Note: the PDK is modified. The flow below ran on ASAP7 with modified .lib files, in which the cells' delays, pin capacitances and power were randomly rescaled. The results are therefore not those of the original ASAP7. The other PDK files (.lef, .gds, wire RC) are unchanged.

$ cat config.mk
export PLATFORM = asap7
export DESIGN_NAME = ram_arbiter
export DESIGN_NICKNAME = d
export VERILOG_FILES = /design/src/rtl/ram_arbiter_pkg.sv /design/src/rtl/ram_arbiter_sat_counter.sv /design/src/rtl/ram_arbiter.sv
export SDC_FILE = /design/constraint.sdc
export NUM_CORES = 1
export LEC_CHECK = 0
export BUFFER_PORTS_ARGS = -buffer_cell BUFx2_ASAP7_75t_R
export CAP_MARGIN = 0
export CORE_ASPECT_RATIO = 1.4
export CORE_MARGIN = 1
export CORE_UTILIZATION = 43
export CORNER = WC
export CTS_CLUSTER_SIZE = 12
export DETAILED_ROUTE_END_ITERATION = 6
export PLACE_DENSITY = 0.92
export SYNTH_ARGS = -nofsm -noshare
export SYNTH_HDL_FRONTEND = slang
export SYNTH_SLANG_ARGS = --single-unit
export WC_NLDM_LIB_FILES = /design/modified/asap7sc7p5t_AO_RVT_SS_nldm_211120.lib /design/modified/asap7sc7p5t_INVBUF_RVT_SS_nldm_220122.lib /design/modified/asap7sc7p5t_OA_RVT_SS_nldm_211120.lib /design/modified/asap7sc7p5t_SIMPLE_RVT_SS_nldm_211120.lib /design/modified/asap7sc7p5t_SEQ_RVT_SS_nldm_220123.lib
$ cat constraint.sdc
# times in ps, capacitances in fF
create_clock -name clk -period 460 [get_ports clk]
set_clock_uncertainty 10 [all_clocks]
set_input_delay 69 -clock clk [delete_from_list [all_inputs] [get_ports clk]]
set_output_delay 69 -clock clk [all_outputs]
set_load 0.5 [all_outputs]
$ cat src/rtl/ram_arbiter_pkg.sv
// Shared types for the RAM arbiter: FSM state and port-owner encodings,
// plus the round-robin pick used when the arbiter is idle.
package ram_arbiter_pkg;

  typedef enum logic [1:0] {
    ARB_STATE_IDLE  = 2'd0,
    ARB_STATE_ISSUE = 2'd1,
    ARB_STATE_RESP  = 2'd2
  } arb_state_e;

  typedef enum logic {
    ARB_OWNER_CPU = 1'b0,
    ARB_OWNER_DBG = 1'b1
  } arb_owner_e;

  // A lone requester wins; on a tie the port that was not served last wins.
  function automatic arb_owner_e arb_pick(input logic cpu_req, input logic dbg_req,
                                          input arb_owner_e last);
    if (cpu_req && dbg_req)
      return (last == ARB_OWNER_CPU) ? ARB_OWNER_DBG : ARB_OWNER_CPU;
    else if (dbg_req)
      return ARB_OWNER_DBG;
    else
      return ARB_OWNER_CPU;
  endfunction

endpackage

$ cat src/rtl/ram_arbiter_sat_counter.sv
// 32-bit saturating event counter; sticks at all-ones until reset.
module ram_arbiter_sat_counter (
  input  logic        clk,
  input  logic        reset_n,
  input  logic        inc,
  output logic [31:0] count
);

  always_ff @(posedge clk or negedge reset_n) begin
    if (!reset_n)
      count <= '0;
    else
      count <= (inc && (count != '1)) ? count + 32'd1 : count;
  end

endmodule

$ cat src/rtl/ram_arbiter.sv
// Round-robin arbiter sharing the single-port data RAM between the CPU MEM
// stage and the debug port. Perf counters are built only with RAM_ARBITER_PERF_EN.
module ram_arbiter
  import ram_arbiter_pkg::*;
#(
  parameter int ADDR_WIDTH = 15,
  parameter int DATA_WIDTH = 32
) (
  input  logic                  clk,
  input  logic                  reset_n,
  input  logic                  cpu_req,
  input  logic                  cpu_wren,
  input  logic [ADDR_WIDTH-1:0] cpu_address,
  input  logic [DATA_WIDTH-1:0] cpu_wdata,
  output logic [DATA_WIDTH-1:0] cpu_rdata,
  output logic                  cpu_ack,
  output logic                  cpu_busy,
  input  logic                  dbg_req,
  input  logic                  dbg_wren,
  input  logic [ADDR_WIDTH-1:0] dbg_address,
  input  logic [DATA_WIDTH-1:0] dbg_wdata,
  output logic [DATA_WIDTH-1:0] dbg_rdata,
  output logic                  dbg_ack,
  output logic [ADDR_WIDTH-1:0] ram_address,
  output logic [DATA_WIDTH-1:0] ram_wdata,
  output logic                  ram_wren,
  input  logic [DATA_WIDTH-1:0] ram_data,
  output logic [31:0]           perf_cpu_wait,
  output logic [31:0]           perf_dbg_cnt
);

  arb_state_e state;
  arb_owner_e owner;
  arb_owner_e last;
  logic       wren_q;
  logic       start;
  arb_owner_e pick;
  logic       pick_dbg;

  // From RESP only the non-owner may start a new access; the owner waits
  // for IDLE so the other port always gets its turn.
  always_comb begin
    start = 1'b0;
    pick  = owner;
    case (state)
      ARB_STATE_IDLE: begin
        start = cpu_req | dbg_req;
        pick  = arb_pick(cpu_req, dbg_req, last);
      end
      ARB_STATE_RESP: begin
        start = (owner == ARB_OWNER_CPU) ? dbg_req : cpu_req;
        pick  = (owner == ARB_OWNER_CPU) ? ARB_OWNER_DBG : ARB_OWNER_CPU;
      end
      default: ;
    endcase
    pick_dbg = (pick == ARB_OWNER_DBG);
  end

  always_ff @(posedge clk or negedge reset_n) begin
    if (!reset_n) begin
      state       <= ARB_STATE_IDLE;
      owner       <= ARB_OWNER_CPU;
      last        <= ARB_OWNER_DBG;
      wren_q      <= 1'b0;
      ram_address <= '0;
      ram_wdata   <= '0;
      cpu_ack     <= 1'b0;
      dbg_ack     <= 1'b0;
    end else begin
      cpu_ack <= 1'b0;
      dbg_ack <= 1'b0;
      case (state)
        ARB_STATE_ISSUE: begin
          state   <= ARB_STATE_RESP;
          cpu_ack <= (owner == ARB_OWNER_CPU);
          dbg_ack <= (owner == ARB_OWNER_DBG);
        end
        default: begin
          if (start) begin
            state       <= ARB_STATE_ISSUE;
            owner       <= pick;
            last        <= pick;
            ram_address <= pick_dbg ? dbg_address : cpu_address;
            ram_wdata   <= pick_dbg ? dbg_wdata : cpu_wdata;
            wren_q      <= pick_dbg ? dbg_wren : cpu_wren;
          end else begin
            state <= ARB_STATE_IDLE;
          end
        end
      endcase
    end
  end

  // Decoded from state so an asynchronous reset drops the write strobe at once.
  always_comb begin
    ram_wren  = (state == ARB_STATE_ISSUE) & wren_q;
    cpu_rdata = cpu_ack ? ram_data : '0;
    dbg_rdata = dbg_ack ? ram_data : '0;
    cpu_busy  = cpu_req & ~cpu_ack;
  end

`ifdef RAM_ARBITER_PERF_EN
  ram_arbiter_sat_counter u_cpu_wait (
    .clk     (clk),
    .reset_n (reset_n),
    .inc     (cpu_busy),
    .count   (perf_cpu_wait)
  );

  ram_arbiter_sat_counter u_dbg_cnt (
    .clk     (clk),
    .reset_n (reset_n),
    .inc     (dbg_ack),
    .count   (perf_dbg_cnt)
  );
`else
  always_comb begin
    perf_cpu_wait = '0;
    perf_dbg_cnt  = '0;
  end
`endif

endmodule
$ cat asap7_excerpts/config.mk
# Some lines of asap7/config.mk
# A value set with ?= is a default, which the design's own settings replace.
export DONT_USE_CELLS          = *x1p*_ASAP7* *xp*_ASAP7*
export DONT_USE_CELLS          += SDF* ICG*
export IO_PLACER_H             ?= M4
export IO_PLACER_V             ?= M5
export PLACE_DENSITY ?= 0.60
export MIN_ROUTING_LAYER       ?= M2
export MIN_CLK_ROUTING_LAYER   ?= M4
export MAX_ROUTING_LAYER       ?= M7
$ cat asap7_excerpts/tech.lef
# Some lines of asap7/lef/asap7_tech_1x_201209.lef
LAYER M2
  TYPE ROUTING ;
  DIRECTION HORIZONTAL ;
  WIDTH 0.018 ;
  PITCH 0.045 0.036 ;
END M2
LAYER M3
  TYPE ROUTING ;
  DIRECTION VERTICAL ;
  PITCH 0.036 ;
  WIDTH 0.018 ;
END M3
LAYER M4
  TYPE ROUTING ;
  DIRECTION HORIZONTAL ;
  PITCH 0.048 ;
  WIDTH 0.024 ;
END M4
LAYER M5
  TYPE ROUTING ;
  DIRECTION VERTICAL ;
  PITCH 0.048 ;
  WIDTH 0.024 ;
END M5
LAYER M6
  TYPE ROUTING ;
  DIRECTION HORIZONTAL ;
  PITCH 0.064 ;
  WIDTH 0.032 ;
END M6
LAYER M7
  TYPE ROUTING ;
  DIRECTION VERTICAL ;
  PITCH 0.064 ;
  WIDTH 0.032 ;
  TYPE ROUTING ;
  DIRECTION VERTICAL ;
END M7
# Some lines of asap7/lef/asap7sc7p5t_28_R_1x_220121a.lef
SITE asap7sc7p5t
  CLASS CORE ;
  SIZE 0.054 BY 0.270 ;
END asap7sc7p5t
$ cat asap7_excerpts/setRC.tcl
# Some lines of asap7/setRC.tcl
# Resistance in kohm and capacitance in fF, per um of wire. Final timing uses extracted values instead.
set_layer_rc -layer M2 -resistance 4.62311E-02 -capacitance 1.84542E-01
set_layer_rc -layer M3 -resistance 3.63251E-02 -capacitance 1.53955E-01
set_layer_rc -layer M4 -resistance 2.03083E-02 -capacitance 1.89434E-01
set_layer_rc -layer M5 -resistance 1.93005E-02 -capacitance 1.71593E-01
set_layer_rc -layer M6 -resistance 1.18619E-02 -capacitance 1.76146E-01
set_layer_rc -layer M7 -resistance 1.25311E-02 -capacitance 1.47030E-01
set_wire_rc -signal -resistance 3.23151E-02 -capacitance 1.73323E-01
set_wire_rc -clock -resistance 5.13971E-02 -capacitance 1.44549E-01
$ cat asap7_excerpts/modified/cells.lib
/* modified .lib: these are not the original PDK's values */
/* An excerpt, not the whole library; the values are the modified ones that the flow read. Cells:
   for some kinds of gate, the type with the most total area after synthesis of run 1. It also
   covers part of the worst setup path after layout of run 1. Delay tables are given for some arcs
   of that path, cut to the rows and columns near its slews and loads. Where several tables fit an
   arc's edges, the slowest sets its delay; tables that set no delay on this path are left out.
   Further tables are examples, with their first few index points only. All files have the units and
   conditions of the first. Other cells, attributes and tables are omitted. */
/* /design/modified/asap7sc7p5t_AO_RVT_SS_nldm_211120.lib (modified) */
library (asap7sc7p5t_AO_RVT_SS_nldm_211120) {
  delay_model : table_lookup;
  capacitive_load_unit (1,ff);
  leakage_power_unit : "1pW";
  time_unit : "1ps";
  voltage_unit : "1V";
  nom_voltage : 0.63;
  lu_table_template (delay_template_7x7_x1) {
    variable_1 : input_net_transition;
    variable_2 : total_output_net_capacitance;
  }
  cell (AO22x1_ASAP7_75t_R) {
    area : 0.13122;
    leakage_power () {
      value : 1434.61;
    }
    pin (Y) {
      direction : output;
      function : "(A1 * A2) + (B1 * B2)";
      timing () {
        related_pin : "A1";
        timing_sense : positive_unate;
        timing_type : combinational;
        cell_rise (delay_template_7x7_x1) {
          index_1 ("5, 10");
          index_2 ("0.72, 1.44, 2.88");
          values ( \
            "37.1061, 44.0173, 56.1985", \
            "38.7574, 45.6679, 57.8457" \
          );
        }
      }
    }
    pin (A1) {
      direction : input;
      capacitance : 0.298777;
      rise_capacitance : 0.298777;
      fall_capacitance : 0.297575;
    }
    pin (A2) {
      direction : input;
      capacitance : 0.327384;
      rise_capacitance : 0.325341;
      fall_capacitance : 0.327384;
    }
    pin (B1) {
      direction : input;
      capacitance : 0.318037;
      rise_capacitance : 0.318037;
      fall_capacitance : 0.313922;
    }
    pin (B2) {
      direction : input;
      capacitance : 0.340028;
      rise_capacitance : 0.340028;
      fall_capacitance : 0.33987;
    }
  }
}
/* /design/modified/asap7sc7p5t_INVBUF_RVT_SS_nldm_220122.lib (modified) */
library (asap7sc7p5t_INVBUF_RVT_SS_nldm_211120) {
  lu_table_template (delay_template_7x7_x1) {
    variable_1 : input_net_transition;
    variable_2 : total_output_net_capacitance;
  }
  power_lut_template (power_template_7x7_x1) {
    variable_1 : input_transition_time;
    variable_2 : total_output_net_capacitance;
  }
  cell (BUFx2_ASAP7_75t_R) {
    area : 0.0729;
    leakage_power () {
      value : 2263.08;
    }
    pin (Y) {
      direction : output;
      function : "A";
      internal_power () {
        related_pin : "A";
        rise_power (power_template_7x7_x1) {
          index_1 ("5, 10");
          index_2 ("1.44, 2.88");
          values ( \
            "0.209509, 0.219052", \
            "0.206613, 0.215836" \
          );
        }
      }
    }
    pin (A) {
      direction : input;
      capacitance : 0.41533;
      rise_capacitance : 0.41533;
      fall_capacitance : 0.415227;
    }
  }
  cell (BUFx6f_ASAP7_75t_R) {
    area : 0.1458;
    pin (Y) {
      direction : output;
      function : "A";
      timing () {
        related_pin : "A";
        timing_sense : positive_unate;
        timing_type : combinational;
        cell_fall (delay_template_7x7_x1) {
          index_1 ("10, 20, 40, 80");
          index_2 ("2.88, 5.76, 11.52, 23.04, 46.08");
          values ( \
            "31.1499, 35.231, 42.099, 54.4049, 77.8062", \
            "35.4341, 39.5968, 46.5409, 58.835, 82.2641", \
            "43.8972, 48.0883, 54.996, 67.2462, 90.6698", \
            "56.3595, 60.8657, 68.1855, 80.7183, 104.156" \
          );
        }
      }
    }
    pin (A) {
      direction : input;
      capacitance : 0.917777;
      rise_capacitance : 0.917777;
      fall_capacitance : 0.916776;
    }
  }
  cell (INVx1_ASAP7_75t_R) {
    area : 0.04374;
    leakage_power () {
      value : 502.082;
    }
    pin (Y) {
      direction : output;
      function : "!A";
      timing () {
        related_pin : "A";
        timing_sense : negative_unate;
        timing_type : combinational;
        cell_rise (delay_template_7x7_x1) {
          index_1 ("5, 10, 20");
          index_2 ("0.72, 1.44");
          values ( \
            "10.9296, 16.0856", \
            "12.8761, 18.0676", \
            "16.731, 22.0317" \
          );
        }
      }
    }
    pin (A) {
      direction : input;
      capacitance : 0.509314;
      rise_capacitance : 0.509314;
      fall_capacitance : 0.508739;
    }
  }
}
/* /design/modified/asap7sc7p5t_OA_RVT_SS_nldm_211120.lib (modified) */
library (asap7sc7p5t_OA_RVT_SS_nldm_211120) {
  lu_table_template (delay_template_7x7_x1) {
    variable_1 : input_net_transition;
    variable_2 : total_output_net_capacitance;
  }
  cell (OA21x2_ASAP7_75t_R) {
    area : 0.10206;
    leakage_power () {
      value : 1946.63;
    }
    pin (Y) {
      direction : output;
      function : "(A1 * B) + (A2 * B)";
      timing () {
        related_pin : "B";
        timing_sense : positive_unate;
        timing_type : combinational;
        when : "(A1 * !A2)";
        cell_fall (delay_template_7x7_x1) {
          index_1 ("5, 10, 20, 40");
          index_2 ("1.44, 2.88, 5.76");
          values ( \
            "27.6908, 32.6731, 41.2425", \
            "29.5737, 34.5537, 43.1355", \
            "33.7222, 38.7073, 47.3009", \
            "41.4233, 46.4556, 55.1486" \
          );
        }
      }
    }
    pin (A1) {
      direction : input;
      capacitance : 0.554045;
      rise_capacitance : 0.548997;
      fall_capacitance : 0.554045;
    }
    pin (A2) {
      direction : input;
      capacitance : 0.586358;
      rise_capacitance : 0.586358;
      fall_capacitance : 0.585517;
    }
    pin (B) {
      direction : input;
      capacitance : 0.574137;
      rise_capacitance : 0.574137;
      fall_capacitance : 0.567591;
    }
  }
}
/* /design/modified/asap7sc7p5t_SIMPLE_RVT_SS_nldm_211120.lib (modified) */
library (asap7sc7p5t_SIMPLE_RVT_SS_nldm_211120) {
  lu_table_template (delay_template_7x7_x1) {
    variable_1 : input_net_transition;
    variable_2 : total_output_net_capacitance;
  }
  power_lut_template (power_template_7x7_x1) {
    variable_1 : input_transition_time;
    variable_2 : total_output_net_capacitance;
  }
  cell (AND3x1_ASAP7_75t_R) {
    area : 0.08748;
    leakage_power () {
      value : 919.758;
    }
    pin (Y) {
      direction : output;
      function : "(A * B * C)";
      timing () {
        related_pin : "C";
        timing_sense : positive_unate;
        timing_type : combinational;
        cell_fall (delay_template_7x7_x1) {
          index_1 ("40, 80, 160");
          index_2 ("0.72, 1.44");
          values ( \
            "39.1994, 43.9079", \
            "49.4792, 54.4985", \
            "62.9531, 68.312" \
          );
        }
      }
      internal_power () {
        related_pin : "C";
        rise_power (power_template_7x7_x1) {
          index_1 ("5, 10");
          index_2 ("0.72, 1.44, 2.88");
          values ( \
            "0.0936944, 0.0971761, 0.100756", \
            "0.0914583, 0.0948627, 0.0984391" \
          );
        }
      }
    }
    pin (A) {
      direction : input;
      capacitance : 0.493801;
      rise_capacitance : 0.492341;
      fall_capacitance : 0.493801;
    }
    pin (B) {
      direction : input;
      capacitance : 0.46002;
      rise_capacitance : 0.46002;
      fall_capacitance : 0.451786;
    }
    pin (C) {
      direction : input;
      capacitance : 0.459309;
      rise_capacitance : 0.459309;
      fall_capacitance : 0.449483;
    }
  }
  cell (NAND2x1_ASAP7_75t_R) {
    area : 0.08748;
    leakage_power () {
      value : 948.507;
    }
    pin (Y) {
      direction : output;
      function : "(!A) + (!B)";
      timing () {
        related_pin : "A";
        timing_sense : negative_unate;
        timing_type : combinational;
        cell_rise (delay_template_7x7_x1) {
          index_1 ("5, 10");
          index_2 ("0.72, 1.44");
          values ( \
            "19.0212, 25.0526", \
            "21.1105, 27.1937" \
          );
        }
      }
    }
    pin (A) {
      direction : input;
      capacitance : 0.961895;
      rise_capacitance : 0.961895;
      fall_capacitance : 0.928117;
    }
    pin (B) {
      direction : input;
      capacitance : 0.961422;
      rise_capacitance : 0.961326;
      fall_capacitance : 0.961422;
    }
  }
  cell (NOR2x1_ASAP7_75t_R) {
    area : 0.08748;
    leakage_power () {
      value : 1744.76;
    }
    pin (Y) {
      direction : output;
      function : "(!A * !B)";
      timing () {
        related_pin : "A";
        timing_sense : negative_unate;
        timing_type : combinational;
        cell_rise (delay_template_7x7_x1) {
          index_1 ("5, 10");
          index_2 ("0.72, 1.44");
          values ( \
            "23.1482, 30.8674", \
            "25.8575, 33.6339" \
          );
        }
      }
    }
    pin (A) {
      direction : input;
      capacitance : 0.940205;
      rise_capacitance : 0.913092;
      fall_capacitance : 0.940205;
    }
    pin (B) {
      direction : input;
      capacitance : 0.955654;
      rise_capacitance : 0.955654;
      fall_capacitance : 0.953931;
    }
  }
  cell (OR5x1_ASAP7_75t_R) {
    area : 0.11664;
    leakage_power () {
      value : 968.984;
    }
    pin (Y) {
      direction : output;
      function : "(A) + (B) + (C) + (D) + (E)";
      timing () {
        related_pin : "D";
        timing_sense : positive_unate;
        timing_type : combinational;
        cell_fall (delay_template_7x7_x1) {
          index_1 ("5, 10, 20, 40");
          index_2 ("0.72, 1.44");
          values ( \
            "86.9325, 95.7895", \
            "88.338, 97.1964", \
            "90.7767, 99.6332", \
            "94.8914, 103.741" \
          );
        }
      }
    }
    pin (A) {
      direction : input;
      capacitance : 0.516872;
      rise_capacitance : 0.516872;
      fall_capacitance : 0.514644;
    }
    pin (B) {
      direction : input;
      capacitance : 0.465171;
      rise_capacitance : 0.458498;
      fall_capacitance : 0.465171;
    }
    pin (C) {
      direction : input;
      capacitance : 0.463518;
      rise_capacitance : 0.454831;
      fall_capacitance : 0.463518;
    }
    pin (D) {
      direction : input;
      capacitance : 0.464887;
      rise_capacitance : 0.454656;
      fall_capacitance : 0.464887;
    }
    pin (E) {
      direction : input;
      capacitance : 0.504687;
      rise_capacitance : 0.493397;
      fall_capacitance : 0.504687;
    }
  }
  cell (TIEHIx1_ASAP7_75t_R) {
    area : 0.04374;
    leakage_power () {
      value : 0.82382;
    }
    pin (H) {
      direction : output;
      function : "1";
    }
  }
}
/* /design/modified/asap7sc7p5t_SEQ_RVT_SS_nldm_220123.lib (modified) */
library (asap7sc7p5t_SEQ_RVT_SS_nldm_220123) {
  lu_table_template (delay_template_7x7) {
    variable_1 : input_net_transition;
    variable_2 : total_output_net_capacitance;
  }
  power_lut_template (passive_power_template_7x1) {
    variable_1 : input_transition_time;
  }
  cell (DFFASRHQNx1_ASAP7_75t_R) {
    area : 0.37908;
    leakage_power () {
      value : 3323.64;
    }
    pin (QN) {
      direction : output;
      function : "IQN";
      timing () {
        related_pin : "CLK";
        timing_sense : non_unate;
        timing_type : rising_edge;
        cell_fall (delay_template_7x7) {
          index_1 ("40, 80");
          index_2 ("1.44, 2.88, 5.76");
          values ( \
            "145.03, 165.213, 194.367", \
            "160.724, 180.908, 210.092" \
          );
        }
      }
    }
    pin (CLK) {
      direction : input;
      capacitance : 0.420963;
      rise_capacitance : 0.420963;
      fall_capacitance : 0.420394;
      internal_power () {
        when : "(!D * !RESETN * !SETN * !QN)";
        rise_power (passive_power_template_7x1) {
          index_1 ("5, 10, 20");
          values ( \
            "0.284439, 0.282333, 0.278996" \
          );
        }
      }
    }
    pin (D) {
      direction : input;
      capacitance : 0.511977;
      rise_capacitance : 0.511977;
      fall_capacitance : 0.506042;
    }
    pin (RESETN) {
      direction : input;
      capacitance : 0.682904;
      rise_capacitance : 0.682904;
      fall_capacitance : 0.680034;
    }
    pin (SETN) {
      direction : input;
      capacitance : 0.995618;
      rise_capacitance : 0.995618;
      fall_capacitance : 0.995123;
    }
    ff (IQN,IQNN) {
      clear : "!SETN";
      clocked_on : "CLK";
      next_state : "!D";
      preset : "!RESETN";
    }
  }
}
Results with the modified .lib:
After elaboration in Yosys (flattened, before gate mapping). Cells that the tools add are included.

Flip-flop bits (word level): 54. Bits of input ports: 132. Output and inout bits: 179. Word-level logic and storage cells: 35.

Eq/ne operators: 2. Multiplexer cells: 16. Bitwise logic cells: 6. Reduce and logical (&&, ||, !) cells: 3.

Operators with widths (count): $mux 32 (3); $mux 15 (1); $mux 1 (9); $pmux 1 s2 (2); $not 1->1 (3); $and 1x1->1 (2); $eq 2x1->1 const B (1); $eq 2x2->1 const B (1); $logic_not 2->1 (1); $mux 2 (1); $reduce_and 2->1 (1); $logic_and 1x1->1 (1); $or 1x1->1 (1).

Depth between registers and ports, before layout. Gate-level depths: netlist of run 1.

Depth in word-level cells: 4. Depth in mapped cells: 8. Depth with buffers taken out: 6.

Least setup slack after synthesis of run 1. No wires, ideal clock.

Path type: reg-to-reg. Start point: reg state[1]. End point: reg last. Arrival: 430.6 ps. Required time: 390.7 ps. Setup slack: -39.9 ps. Cell stages (with the launch flop): 9. Period minus slack after synthesis: 499.9 ps. Path through: DFFASRHQNx1 -> BUFx6f -> AND2x4 -> OAI21x1 -> BUFx6f -> BUFx3 -> AO21x1 -> OR2x2 -> OAI21x1.

Word-level cells in the longest chain between the ends: 3. Elaborated cells on any way between the ends: 7. Those cells by class: 2 x eq/ne; 2 x mux; 1 x bitwise; 2 x reduce/logical.

Ends and longest elaborated chain: start, declared (RTL line ram_arbiter.sv:32) `arb_state_e state;`; start signal, assigned (RTL line ram_arbiter.sv:61) `state <= ARB_STATE_IDLE;`; start signal, assigned (RTL line ram_arbiter.sv:74) `state <= ARB_STATE_RESP;`; start signal, assigned (RTL line ram_arbiter.sv:80) `state <= ARB_STATE_ISSUE;`; $eq 2x2->1 (tied with other cells) (RTL line ram_arbiter.sv:45) `case (state)`; $pmux 1 s2 or $not 1->1 (tied branches); $reduce_and 2->1 (no source line); end signal, assigned (RTL line ram_arbiter.sv:82) `last <= pick;`; end, declared (RTL line ram_arbiter.sv:34) `arb_owner_e last;`.

Parallel ways exist; a longest one is shown, timed or not. A chain may end at the register's enable or synchronous reset.

Worst setup path in the final report of run 1.
Start point: reg state[0]. End point: reg ram_wdata[4].

Word-level cells in the longest chain between the ends: 3. Elaborated cells on any way between the ends: 8. Those cells by class: 2 x eq/ne; 3 x mux; 1 x bitwise; 2 x reduce/logical.

Ends and longest elaborated chain: $eq 2x2->1 (tied with other cells) (RTL line ram_arbiter.sv:45); $pmux 1 s2 or $not 1->1 (tied branches); $mux 32 or $reduce_and 2->1 (tied branches); end signal, assigned (RTL line ram_arbiter.sv:84) `ram_wdata <= pick_dbg ? dbg_wdata : cpu_wdata;`; end, declared (RTL line ram_arbiter.sv:25) `output logic [DATA_WIDTH-1:0] ram_wdata,`.

Parallel ways exist; a longest one is shown, timed or not.

Use of the excerpt's cells after synthesis of run 1.
Cells by type: DFFASRHQNx1 (count 54, area of all instances 20.470 sq um); AND3x1 (count 144, area of all instances 12.597 sq um); BUFx2 (count 105, area of all instances 7.654 sq um); AO22x1 (count 47, area of all instances 6.167 sq um); OR5x1 (count 47, area of all instances 5.482 sq um); OA21x2 (count 51, area of all instances 5.205 sq um); INVx1 (count 53, area of all instances 2.318 sq um); BUFx6f (count 9, area of all instances 1.312 sq um); NAND2x1 (count 2, area of all instances 0.175 sq um); NOR2x1 (count 2, area of all instances 0.175 sq um); TIEHIx1 (count 1, area of all instances 0.044 sq um); types not in the excerpt (12) (count 89, area of all instances 8.690 sq um); total (count 604, area of all instances 70.290 sq um).

Cell delays on the worst setup path of the routed design of run 1. Loads are pin plus wire capacitance. Wire resistance can move a delay away from a plain table lookup.

Path type: reg-to-reg. Clock arrival at the launching flip-flop: 104.6 ps.

Arcs: DFFASRHQNx1 (arc CLK -> QN, edges rise -> fall, input wire delay 0.0 ps, input transition 52.3 ps, fanout 2, output load 1.45 fF, arc delay 150.0 ps); BUFx6f (arc A -> Y, edges fall -> fall, input wire delay 0.1 ps, input transition 63.2 ps, fanout 3, output load 4.19 fF, arc delay 52.9 ps); BUFx6f (arc A -> Y, edges fall -> fall, input wire delay 0.2 ps, input transition 20.5 ps, fanout 4, output load 3.10 fF, arc delay 35.8 ps); OA21x2 (arc B -> Y, edges fall -> fall, input wire delay 0.2 ps, input transition 15.5 ps, fanout 3, output load 2.65 fF, arc delay 36.0 ps); BUFx6f (arc A -> Y, edges fall -> fall, input wire delay 0.2 ps, input transition 26.7 ps, fanout 25, output load 16.87 fF, arc delay 52.5 ps); AND3x1 (arc C -> Y, edges fall -> fall, input wire delay 6.4 ps, input transition 51.4 ps, fanout 1, output load 0.62 fF, arc delay 41.5 ps); OR5x1 (arc D -> Y, edges fall -> fall, input wire delay 0.0 ps, input transition 14.4 ps, fanout 1, output load 0.73 fF, arc delay 89.5 ps); OA21x2 (arc B -> Y, edges fall -> fall, input wire delay 0.1 ps, input transition 32.0 ps, fanout 1, output load 0.68 fF, arc delay 35.7 ps).

Arrival: 605.7 ps. Required time: 556.9 ps. Setup slack: -48.8 ps.

Results with the modified .lib:
==> results.json, run 1 <==
{
  "p_leak_nw": 1310,
  "ys_seq_elements": 54,
  "finalSetupTns_ps": -4177,
  "die_x_microns": 12.8,
  "antenna_left": 0,
  "cts_buffers": 5,
  "io_buffers": 246,
  "crit_buf_inv": 3,
  "num_rows": 55,
  "grt_max_degree": 59,
  "cp_max_fo": 25,
  "overflow": 0,
  "drv_cap": 0,
  "io_pins": 311,
  "fin_nets": 1036,
  "synth_area_sq_um": 70.3,
  "min_period_over_period_pct": 111,
  "relSlewSlack_pct": 25.2,
  "placed_area_sq_um": 90.5,
  "final_cell_mix": "BUFx2 (201), AND3x1 (144), BUFx6f (76)",
  "first_iter_violations": 140,
  "path_cells": "BUFx6f, BUFx6f, OA21x2, BUFx6f, AND3x1, OR5x1, OA21x2",
  "synthCells": 604,
  "worst_pin_slew_ps": 239,
  "cts_max_path_buffers": 2,
  "via_per_inst": 6.91,
  "gp_congestion": 0.548,
  "h-tree-depth": 2,
  "crit_arrival_ps": 606,
  "finalPower_mw": 1.30,
  "die-area_sq_um": 219,
  "cts_tree": "built",
  "areaGrowthSynthToFinish_pct": 42.9,
  "avgSynthCellArea_sq_um": 0.116,
  "crit_path_end_kind": "flip-flop",
  "setup_violations": 116,
  "slew_viol_final": 0,
  "critPathMaxStageDelay_ps": 150,
  "hold_viol": 0,
  "antenna_cells": 0,
  "core_sq_um": 160,
  "final_area_sq_um": 100,
  "peakVddDrop_v": 0.00607,
  "cp.required_ps": 557,
  "wl_m3_microns": 1090,
  "wl_m4_microns": 345,
  "clk_pin_slew_ps": 53,
  "drc": 0,
  "clk_latency_ps": 106,
  "critPathKind": "flip-flop to flip-flop",
  "min_path_type": "primary input to async pin",
  "power_density_nw_per_um2": 12900,
  "start_util_pct": 44.0,
  "clock-sinks": 54,
  "cp_common_cell": "BUFx6f",
  "crit_slowest_cell": "DFFASRHQNx1",
  "wl_m2_microns": 684,
  "cts-root-buf": "BUFx4",
  "top_layer": "M5",
  "fin_ws_ps": -48.8,
  "fill_cells": 816,
  "failed_checks": "negative setup slack",
  "yosysWarningCount": 1,
  "wirelength_microns": 2260,
  "grt_util_all_layers_pct": 11.6,
  "rsz0062_at_grt": "yes",
  "dieHeight_microns": 17.1,
  "grt_pass1_wl_microns": 3330,
  "num_vias": 7011,
  "dp_hpwl_microns": 1600,
  "period_needed_ps": 509,
  "synthDistinctLibCells": 23,
  "path_delay_family": "flip-flops",
  "grt_pass1_vias": 6582,
  "drive_above_1_share_pct": 48.0,
  "critPathLaunchType": "flip-flop",
  "ys_seq_area_share_pct": 29.1,
  "post_drt_wl_per_cell_microns": 2.23,
  "dr.pass1.iters": 4,
  "mostFrequentLayoutCell": "BUFx2",
  "fmax_mhz": 1970,
  "outcome": "complete, but fails checks"
}
cells by family (layout without fill, tap and decap cells):
kind of cell,Yosys count,count (layout),share of synthesized area (%)
and+or+nand+nor,264,264,35.0
DFF,54,54,29.1
AOI/OAI and AO/OA,105,105,17.3
buffers and inverters,179,364,18.5
other,2,118,0.124
layer usage:
| metal | GRT usage (%) | up-vias |
|---|---|---|
| M1 | - | 2550 |
| M2 | 22.5 | 3623 |
| M3 | 24.2 | 697 |
| M4 | 4.84 | 141 |
| M5 | 4.98 | 0 |
| M6 | 0 | 0 |
| M7 | 0 | - |
worst register-to-register path, delay by kind of cell (launching register included):
kind            cells  stage delay, ps
flops               1             150
buf+inv             3             142
simple gates        2             137
compound gates      2              72
sequential cells by signal (all words and copies together), names as in the netlist:
signal and count:
ram_wdata 32, ram_address 15, state 2, cpu_ack 1
dbg_ack 1, last 1, owner 1, wren_q 1
Yosys cell counts:
master | instances | area, sq um
AND2x2 | 66 | 5.77
AND2x4 | 2 | 0.292
AND3x1 | 144 | 12.6
AO21x1 | 2 | 0.175
AO22x1 | 47 | 6.17
AOI22x1 | 1 | 0.146
BUFx12f | 4 | 1.05
BUFx2 | 105 | 7.65
BUFx3 | 5 | 0.437
BUFx6f | 9 | 1.31
DFFASRHQNx1 | 54 | 20.5
INVx1 | 53 | 2.32
INVx2 | 1 | 0.0583
INVx3 | 1 | 0.0729
INVx4 | 1 | 0.0875
NAND2x1 | 2 | 0.175
NOR2x1 | 2 | 0.175
OA21x2 | 51 | 5.21
OAI21x1 | 4 | 0.467
OR2x2 | 1 | 0.0875
OR5x1 | 47 | 5.48
TIEHIx1 | 1 | 0.0437
TIELOx1 | 1 | 0.0437
through the flow:
step           hold WS [ps]  cells  util, %  worst slack [ps]
2_1_floorplan         -1.84    720        -             -29.1
3_3_place_gp           90.1    989     56.7             -53.6
3_5_place_dp           91.0    989     56.7             -57.7
4_1_cts               0.391   1013     60.6             -48.5
5_1_grt                1.36   1015     62.9             -62.9
6_report               3.12   1015     62.9             -48.8
path summary, 6_finish.rpt:
path	from	to	slack (ps)	cells after the start
worst max register to register	state[0]$_DFF_PN0_	ram_wdata[4]$_DFFE_PN0P_	-49	7
min in group clk	cpu_wdata[21]	ram_wdata[21]$_DFFE_PN0P_	19	4
worst min register to register	ram_wdata[21]$_DFFE_PN0P_	ram_wdata[21]$_DFFE_PN0P_	110	1
worst max-delay path	state[0]$_DFF_PN0_	ram_wdata[4]$_DFFE_PN0P_	-49	7
worst min-delay path	reset_n	last$_DFFE_PN1P_	3	4
max in group asynchronous	reset_n	ram_wdata[28]$_DFFE_PN0P_	325	5
cell type report:
type                       instances  area, sq um  area share [%]
inverter                          56         2.58            2.57
tie                              118         5.16            5.14
timing repair buffer             300         28.6            28.5
clock inverter                     1       0.0729          0.0726
multi-input combinational        369         39.6            39.4
tap                              110         3.21            3.19
sequential                        54         20.5            20.4
clock buffer                       7        0.729           0.726
timing repair:
action | CTS | global route
pin swaps | 25 | 36
setup buffers | 4 | 0
hold buffers | 6 | 0
endpoints found under the hold margin | 33 | 0
setup endpoints to repair | 117 | 118
cloned | 6 | 2
where the power goes:
| part | total (mW) | internal, mW | switching, mW |
|---|---|---|---|
| Combinational | 0.941 | 0.622 | 0.318 |
| Clock | 0.0685 | 0.0340 | 0.0344 |
| Sequential | 0.285 | 0.269 | 0.0165 |
| Total | 1.30 | 0.924 | 0.369 |
Power figures use the tool's default switching activity.
==> run 2: changes to the inputs <==
- CORE_ASPECT_RATIO: 1.4 -> not set
- PLACE_DENSITY: 0.92 -> 0.89
Results with the modified .lib:
==> run 2 against run 1 <==
Compared with the run above: the flow still finishes with violations (negative setup slack); core utilization is 0.26 points higher; fmax is 2.9% lower; flip-flop and latch count stayed put; non-clock buffer count is 21 higher; first-iteration DRC count is 19% lower; combinational power is 11% higher; critical path depth is 2 higher; cell count is 0.69% higher; worst setup slack worse by 15 ps; critical endpoint is now ram_wdata[21]$_DFFE_PN0P_.
==> results.json, run 2 (synthesis gave the netlist of run 1 again) <==
{
  "outcome": "complete, but fails checks",
  "failed_checks": "negative setup slack",
  "period_needed_ps": 524,
  "first_iter_violations": 114,
  "fmax_mhz": 1910,
  "power_frac_seq_pct": 20.5,
  "internal_power_mw": 1.01,
  "cp_max_fo": 7,
  "clk_pin_slew_ps": 55,
  "start_util_pct": 43.5,
  "combPwrFrac_pct": 74.2,
  "wl_m2_microns": 687,
  "largest_reg_flops": 32,
  "wl_m4_microns": 377,
  "timing.rr.start": "owner$_DFFE_PN0P_",
  "clk_latency_ps": 108,
  "peakVddDrop_v": 0.00432,
  "r2r_cells": 9,
  "grt_pass1_vias": 6459,
  "grt_util_all_layers_pct": 11.8,
  "critPathKind": "flip-flop to flip-flop",
  "min_path_cells": 4,
  "drv_cap": 0,
  "cts_tree": "built",
  "mostFrequentLayoutCell": "BUFx2",
  "hold_viol": 0,
  "die_x_microns": 14.8,
  "crit_path_end_kind": "flip-flop",
  "cp.required_ps": 517,
  "finalSetupTns_ps": -5030,
  "min_to": "ram_wdata[21]$_DFFE_PN0P_",
  "setup_violations": 118,
  "core_sq_um": 162,
  "worstHoldStart": "cpu_wdata[21]",
  "hold_ws_ps": 13.4,
  "wl_m3_microns": 1130,
  "final_cell_mix": "BUFx2 (221), AND3x1 (144), TIELOx1 (64)",
  "gp_congestion": 0.548,
  "die-area_sq_um": 219,
  "antenna_left": 0,
  "fin_ws_ps": -63.8,
  "relSlewSlack_pct": 26.0,
  "dp_slack_ps": -57.5,
  "power_density_nw_per_um2": 13700,
  "dp_hpwl_microns": 1570,
  "top_regs": "ram_wdata x32, ram_address x15, state x2",
  "dieHeight_microns": 14.8,
  "io_buffers": 246,
  "io_pins": 311,
  "areaGrowthSynthToFinish_pct": 45.4,
  "top_register": "ram_wdata",
  "wirelength_microns": 2330,
  "fill_cells": 795,
  "swShare_pct": 28.0,
  "cts_buffers": 5,
  "slew_viol_final": 0,
  "num_rows": 47,
  "dr.pass1.iters": 4,
  "fin_nets": 1059,
  "clock-sinks": 54,
  "grt_pass1_wl_microns": 3250,
  "drive_above_1_share_pct": 51.0,
  "min_path_type": "primary input to flip-flop",
  "worst_pin_slew_ps": 237,
  "post_drt_wl_per_cell_microns": 2.28,
  "switching_power_mw": 0.391,
  "p_leak_nw": 1350,
  "h-tree-depth": 2,
  "clkPwrFrac_pct": 5.4,
  "crit_arrival_ps": 581,
  "cts_max_path_buffers": 2,
  "overflow": 0,
  "reg2reg_to": "ram_wdata[21]$_DFFE_PN0P_",
  "cts-root-buf": "BUFx4",
  "drc": 0,
  "rsz0062_at_grt": "yes",
  "r2r_slack_ps": -64,
  "critPathLaunchType": "flip-flop",
  "num_vias": 7092,
  "via_per_inst": 6.94,
  "antenna_cells": 0,
  "min_period_over_period_pct": 114,
  "grt_max_degree": 45
}
run 2: cell count changes in the layout (fill, tap and decap cells not counted), sizes merged:
cell  before  now
AND2      68   69
BUF      307  327
INV       57   59
run 2: critical path, stage by stage, from the launching register on:
cell and delay (ps):
DFFASRHQNx1 145, BUFx3 52, AND2x4 35, AO21x1 43
OAI21x1 24, BUFx6f 51, BUFx12f 47, INVx13 17
OA21x2 30, AOI22x1 24
run 2: area by class of cell:
type | instances | area [sq um] | share of cell area [%]
multi-input cells | 370 | 38.7 | 37.9
repair buffers | 321 | 31.3 | 30.6
flip-flops and latches | 54 | 20.5 | 20.0
tie cells | 118 | 5.16 | 5.05
inverters | 56 | 2.74 | 2.68
well taps | 94 | 2.74 | 2.68
clock buffers | 6 | 0.773 | 0.756
repair inverters | 1 | 0.190 | 0.185
clock inverters | 2 | 0.146 | 0.143
run 2: timing repair:
action | 4_1_cts | 5_1_grt
setup endpoints to repair | 118 | 119
hold endpoints to repair | 29 | 0
pin swaps | 17 | 53
gates cloned | 12 | 7
hold buffers | 7 | 0
setup buffers | 8 | 5
resized for setup | 108 | 86
run 2: worst max path at each step:
stage / startpoint / end / slack (ps)
5_1_grt: owner$_DFFE_PN0P_ / ram_wdata[21]$_DFFE_PN0P_ / -81
3_5_place_dp: state[0]$_DFF_PN0_ / ram_wdata[6]$_DFFE_PN0P_ / -57
4_1_cts: owner$_DFFE_PN0P_ / ram_wdata[12]$_DFFE_PN0P_ / -50
3_3_place_gp: state[0]$_DFF_PN0_ / ram_wdata[12]$_DFFE_PN0P_ / -52
2_1_floorplan: state[1]$_DFF_PN0_ / last$_DFFE_PN1P_ / -29
6_report: owner$_DFFE_PN0P_ / ram_wdata[21]$_DFFE_PN0P_ / -64
run 2: power by group through the flow:
stage / Combinational (mW) / Clock, mW / Sequential [mW]
after CTS: 0.932 / 0.0751 / 0.286
after floorplan: 0.636 / 0 / 0.288
after global placement: 0.805 / 0 / 0.291
final: 1.04 / 0.0750 / 0.286
after global routing: 1.07 / 0.0790 / 0.288
after detailed placement: 0.811 / 0 / 0.292
run 2: layer usage:
| metal | share of wire [%] | track usage, % |
|---|---|---|
| M2 | 30 | 23.4 |
| M3 | 49 | 24.8 |
| M4 | 16 | 5.08 |
| M5 | 5.6 | 4.15 |
| M6 | 0 | 0 |
| M7 | 0 | 0 |
run 2: stage by stage:
step / std cells / area (sq um) / power, mW / util (%)
CTS: 1011 / 97.7 / 1.29 / 60.4
global route: 1022 / 102 / 1.44 / 63.2
floorplan: 720 / 76.1 / 0.924 / -
finish: 1022 / 102 / 1.40 / 63.2
global placement: 977 / 90.5 / 1.10 / 55.9
detailed placement: 977 / 90.5 / 1.10 / 55.9
==> run 3: changes to the inputs <==
- RECOVER_POWER: not set -> 50
Results with the modified .lib:
==> run 3 against run 2 <==
Compared with the run above: fmax barely moved; critical path type unchanged; sequential share of layout area about the same; the flow still finishes with violations (negative setup slack); clock power about the same; first-iteration DRC count stayed put; critical endpoint unchanged; register-to-register slack hardly changed; die area did not move.
==> results.json, run 3 (synthesis gave the netlist of run 1 again) <==
{
  "via_per_inst": 6.93,
  "power_density_nw_per_um2": 13700,
  "mostFrequentLayoutCell": "BUFx2",
  "crit_arrival_ps": 581,
  "gp_congestion": 0.548,
  "peakVddDrop_v": 0.00432,
  "setup_violations": 118,
  "clk_pin_slew_ps": 55,
  "antenna_left": 0,
  "wl_m3_microns": 1130,
  "num_vias": 7087,
  "worstHoldStart": "cpu_wdata[21]",
  "dieHeight_microns": 14.8,
  "worst_pin_slew_ps": 237,
  "largest_reg_flops": 32,
  "fin_nets": 1059,
  "grt_pass1_wl_microns": 3250,
  "cp.required_ps": 517,
  "wl_m4_microns": 377,
  "crit_start": "owner$_DFFE_PN0P_",
  "critPathKind": "flip-flop to flip-flop",
  "dp_hpwl_microns": 1570,
  "cts_tree": "built",
  "areaGrowthSynthToFinish_pct": 45.3,
  "cts_max_path_buffers": 2,
  "p_leak_nw": 1340,
  "finish.utilization_pct": 63.1,
  "clock-sinks": 54,
  "fmax_mhz": 1910,
  "grt_pass1_vias": 6459,
  "grt_util_all_layers_pct": 11.8,
  "drive_above_1_share_pct": 51.0,
  "drv_cap": 0,
  "first_iter_violations": 114,
  "post_drt_wl_per_cell_microns": 2.28,
  "antenna_cells": 0,
  "wirelength_microns": 2330,
  "min_path_type": "primary input to flip-flop",
  "timing.rr.start": "owner$_DFFE_PN0P_",
  "r2r_slack_ps": -64,
  "hold_viol": 0,
  "final_cell_mix": "BUFx2 (223), AND3x1 (144), TIELOx1 (64)",
  "rsz0062_at_grt": "yes",
  "core_sq_um": 162,
  "grtUsagem4_pct": 5.08,
  "outcome": "complete, but fails checks",
  "min_period_over_period_pct": 114,
  "die-area_sq_um": 219,
  "cts_buffers": 5,
  "drc": 0,
  "cts-root-buf": "BUFx4",
  "use_m3_pct": 24.8,
  "failed_checks": "negative setup slack",
  "grt_max_degree": 45,
  "dr.pass1.iters": 4,
  "num_rows": 47,
  "top_regs": "ram_wdata x32, ram_address x15, state x2",
  "period_needed_ps": 524,
  "top_register": "ram_wdata",
  "h-tree-depth": 2,
  "grt.busiest_layer": "M3",
  "relSlewSlack_pct": 26.0,
  "io_buffers": 246,
  "dp_slack_ps": -57.5,
  "grtUsagem2_pct": 23.4,
  "wl_m2_microns": 688,
  "fin_ws_ps": -64.0,
  "slew_viol_final": 0,
  "cp_max_fo": 7,
  "clk_latency_ps": 108,
  "crit_path_end_kind": "flip-flop",
  "critPathLaunchType": "flip-flop",
  "die_x_microns": 14.8,
  "overflow": 0,
  "io_pins": 311,
  "start_util_pct": 43.5
}
## run 3: worst paths after layout
path                                             endpoint  cells past startpoint
worst max-delay path            ram_wdata[21]$_DFFE_PN0P_                      9
min in group asynchronous                last$_DFFE_PN1P_                      5
max in group asynchronous        ram_wdata[3]$_DFFE_PN0P_                      5
worst max register to register  ram_wdata[21]$_DFFE_PN0P_                      9
worst min-delay path            ram_wdata[21]$_DFFE_PN0P_                      4
worst min register to register  ram_wdata[21]$_DFFE_PN0P_                      1
## run 3: metrics by stage
stage	cell area (sq um)	setup TNS [ps]	total power, mW	cells	hold slack [ps]
after floorplan	76.1	-1121	0.924	720	-1.84
after global placement	90.5	-2331	1.10	977	82.8
after detailed placement	90.5	-2611	1.10	977	82.2
after CTS	97.7	-4603	1.29	1011	8.84
after global routing	102	-7345	1.43	1022	5.73
final	102	-5033	1.40	1022	13.3
## run 3: worst max-delay path: stages, from the launching register on
cell and delay (ps):
DFFASRHQNx1 145, BUFx3 52, AND2x4 35, AO21x1 43
OAI21x1 24, BUFx6f 51, BUFx12f 47, INVx13 17
OA21x2 30, AOI22x1 24
## run 3: layout make-up
| class | instances | area [sq um] |
|---|---|---|
| Clock buffer | 6 | 0.773 |
| Clock inverter | 2 | 0.146 |
| Fill cell | 796 | 59.6 |
| Inverter | 56 | 2.74 |
| Multi-Input combinational cell | 370 | 38.7 |
| Sequential cell | 54 | 20.5 |
| Tap cell | 94 | 2.74 |
| Tie cell | 118 | 5.16 |
| Timing Repair Buffer | 321 | 31.2 |
| Timing Repair inverter | 1 | 0.190 |
## run 3: report_power, final
| group | internal [mW] | switching, mW | total [mW] |
|---|---|---|---|
| Combinational | 0.697 | 0.338 | 1.04 |
| Clock | 0.0391 | 0.0358 | 0.0749 |
| Sequential | 0.269 | 0.0169 | 0.286 |
## run 3: what timing repair did
| item | CTS | global route |
|---|---|---|
| hold buffers | 7 | 0 |
| setup buffers | 8 | 5 |
| setup endpoints to repair | 118 | 119 |
| gates resized for setup | 108 | 86 |
| pin swaps | 17 | 53 |
| cloned | 12 | 7 |
| endpoints found under the hold margin | 29 | 0 |
## run 3: routing by layer
metal	share of wire, %	vias up
M4	16	140
M1	-	2597
M5	5.6	0
M6	0	0
M2	30	3658
M7	0	-
M3	49	692
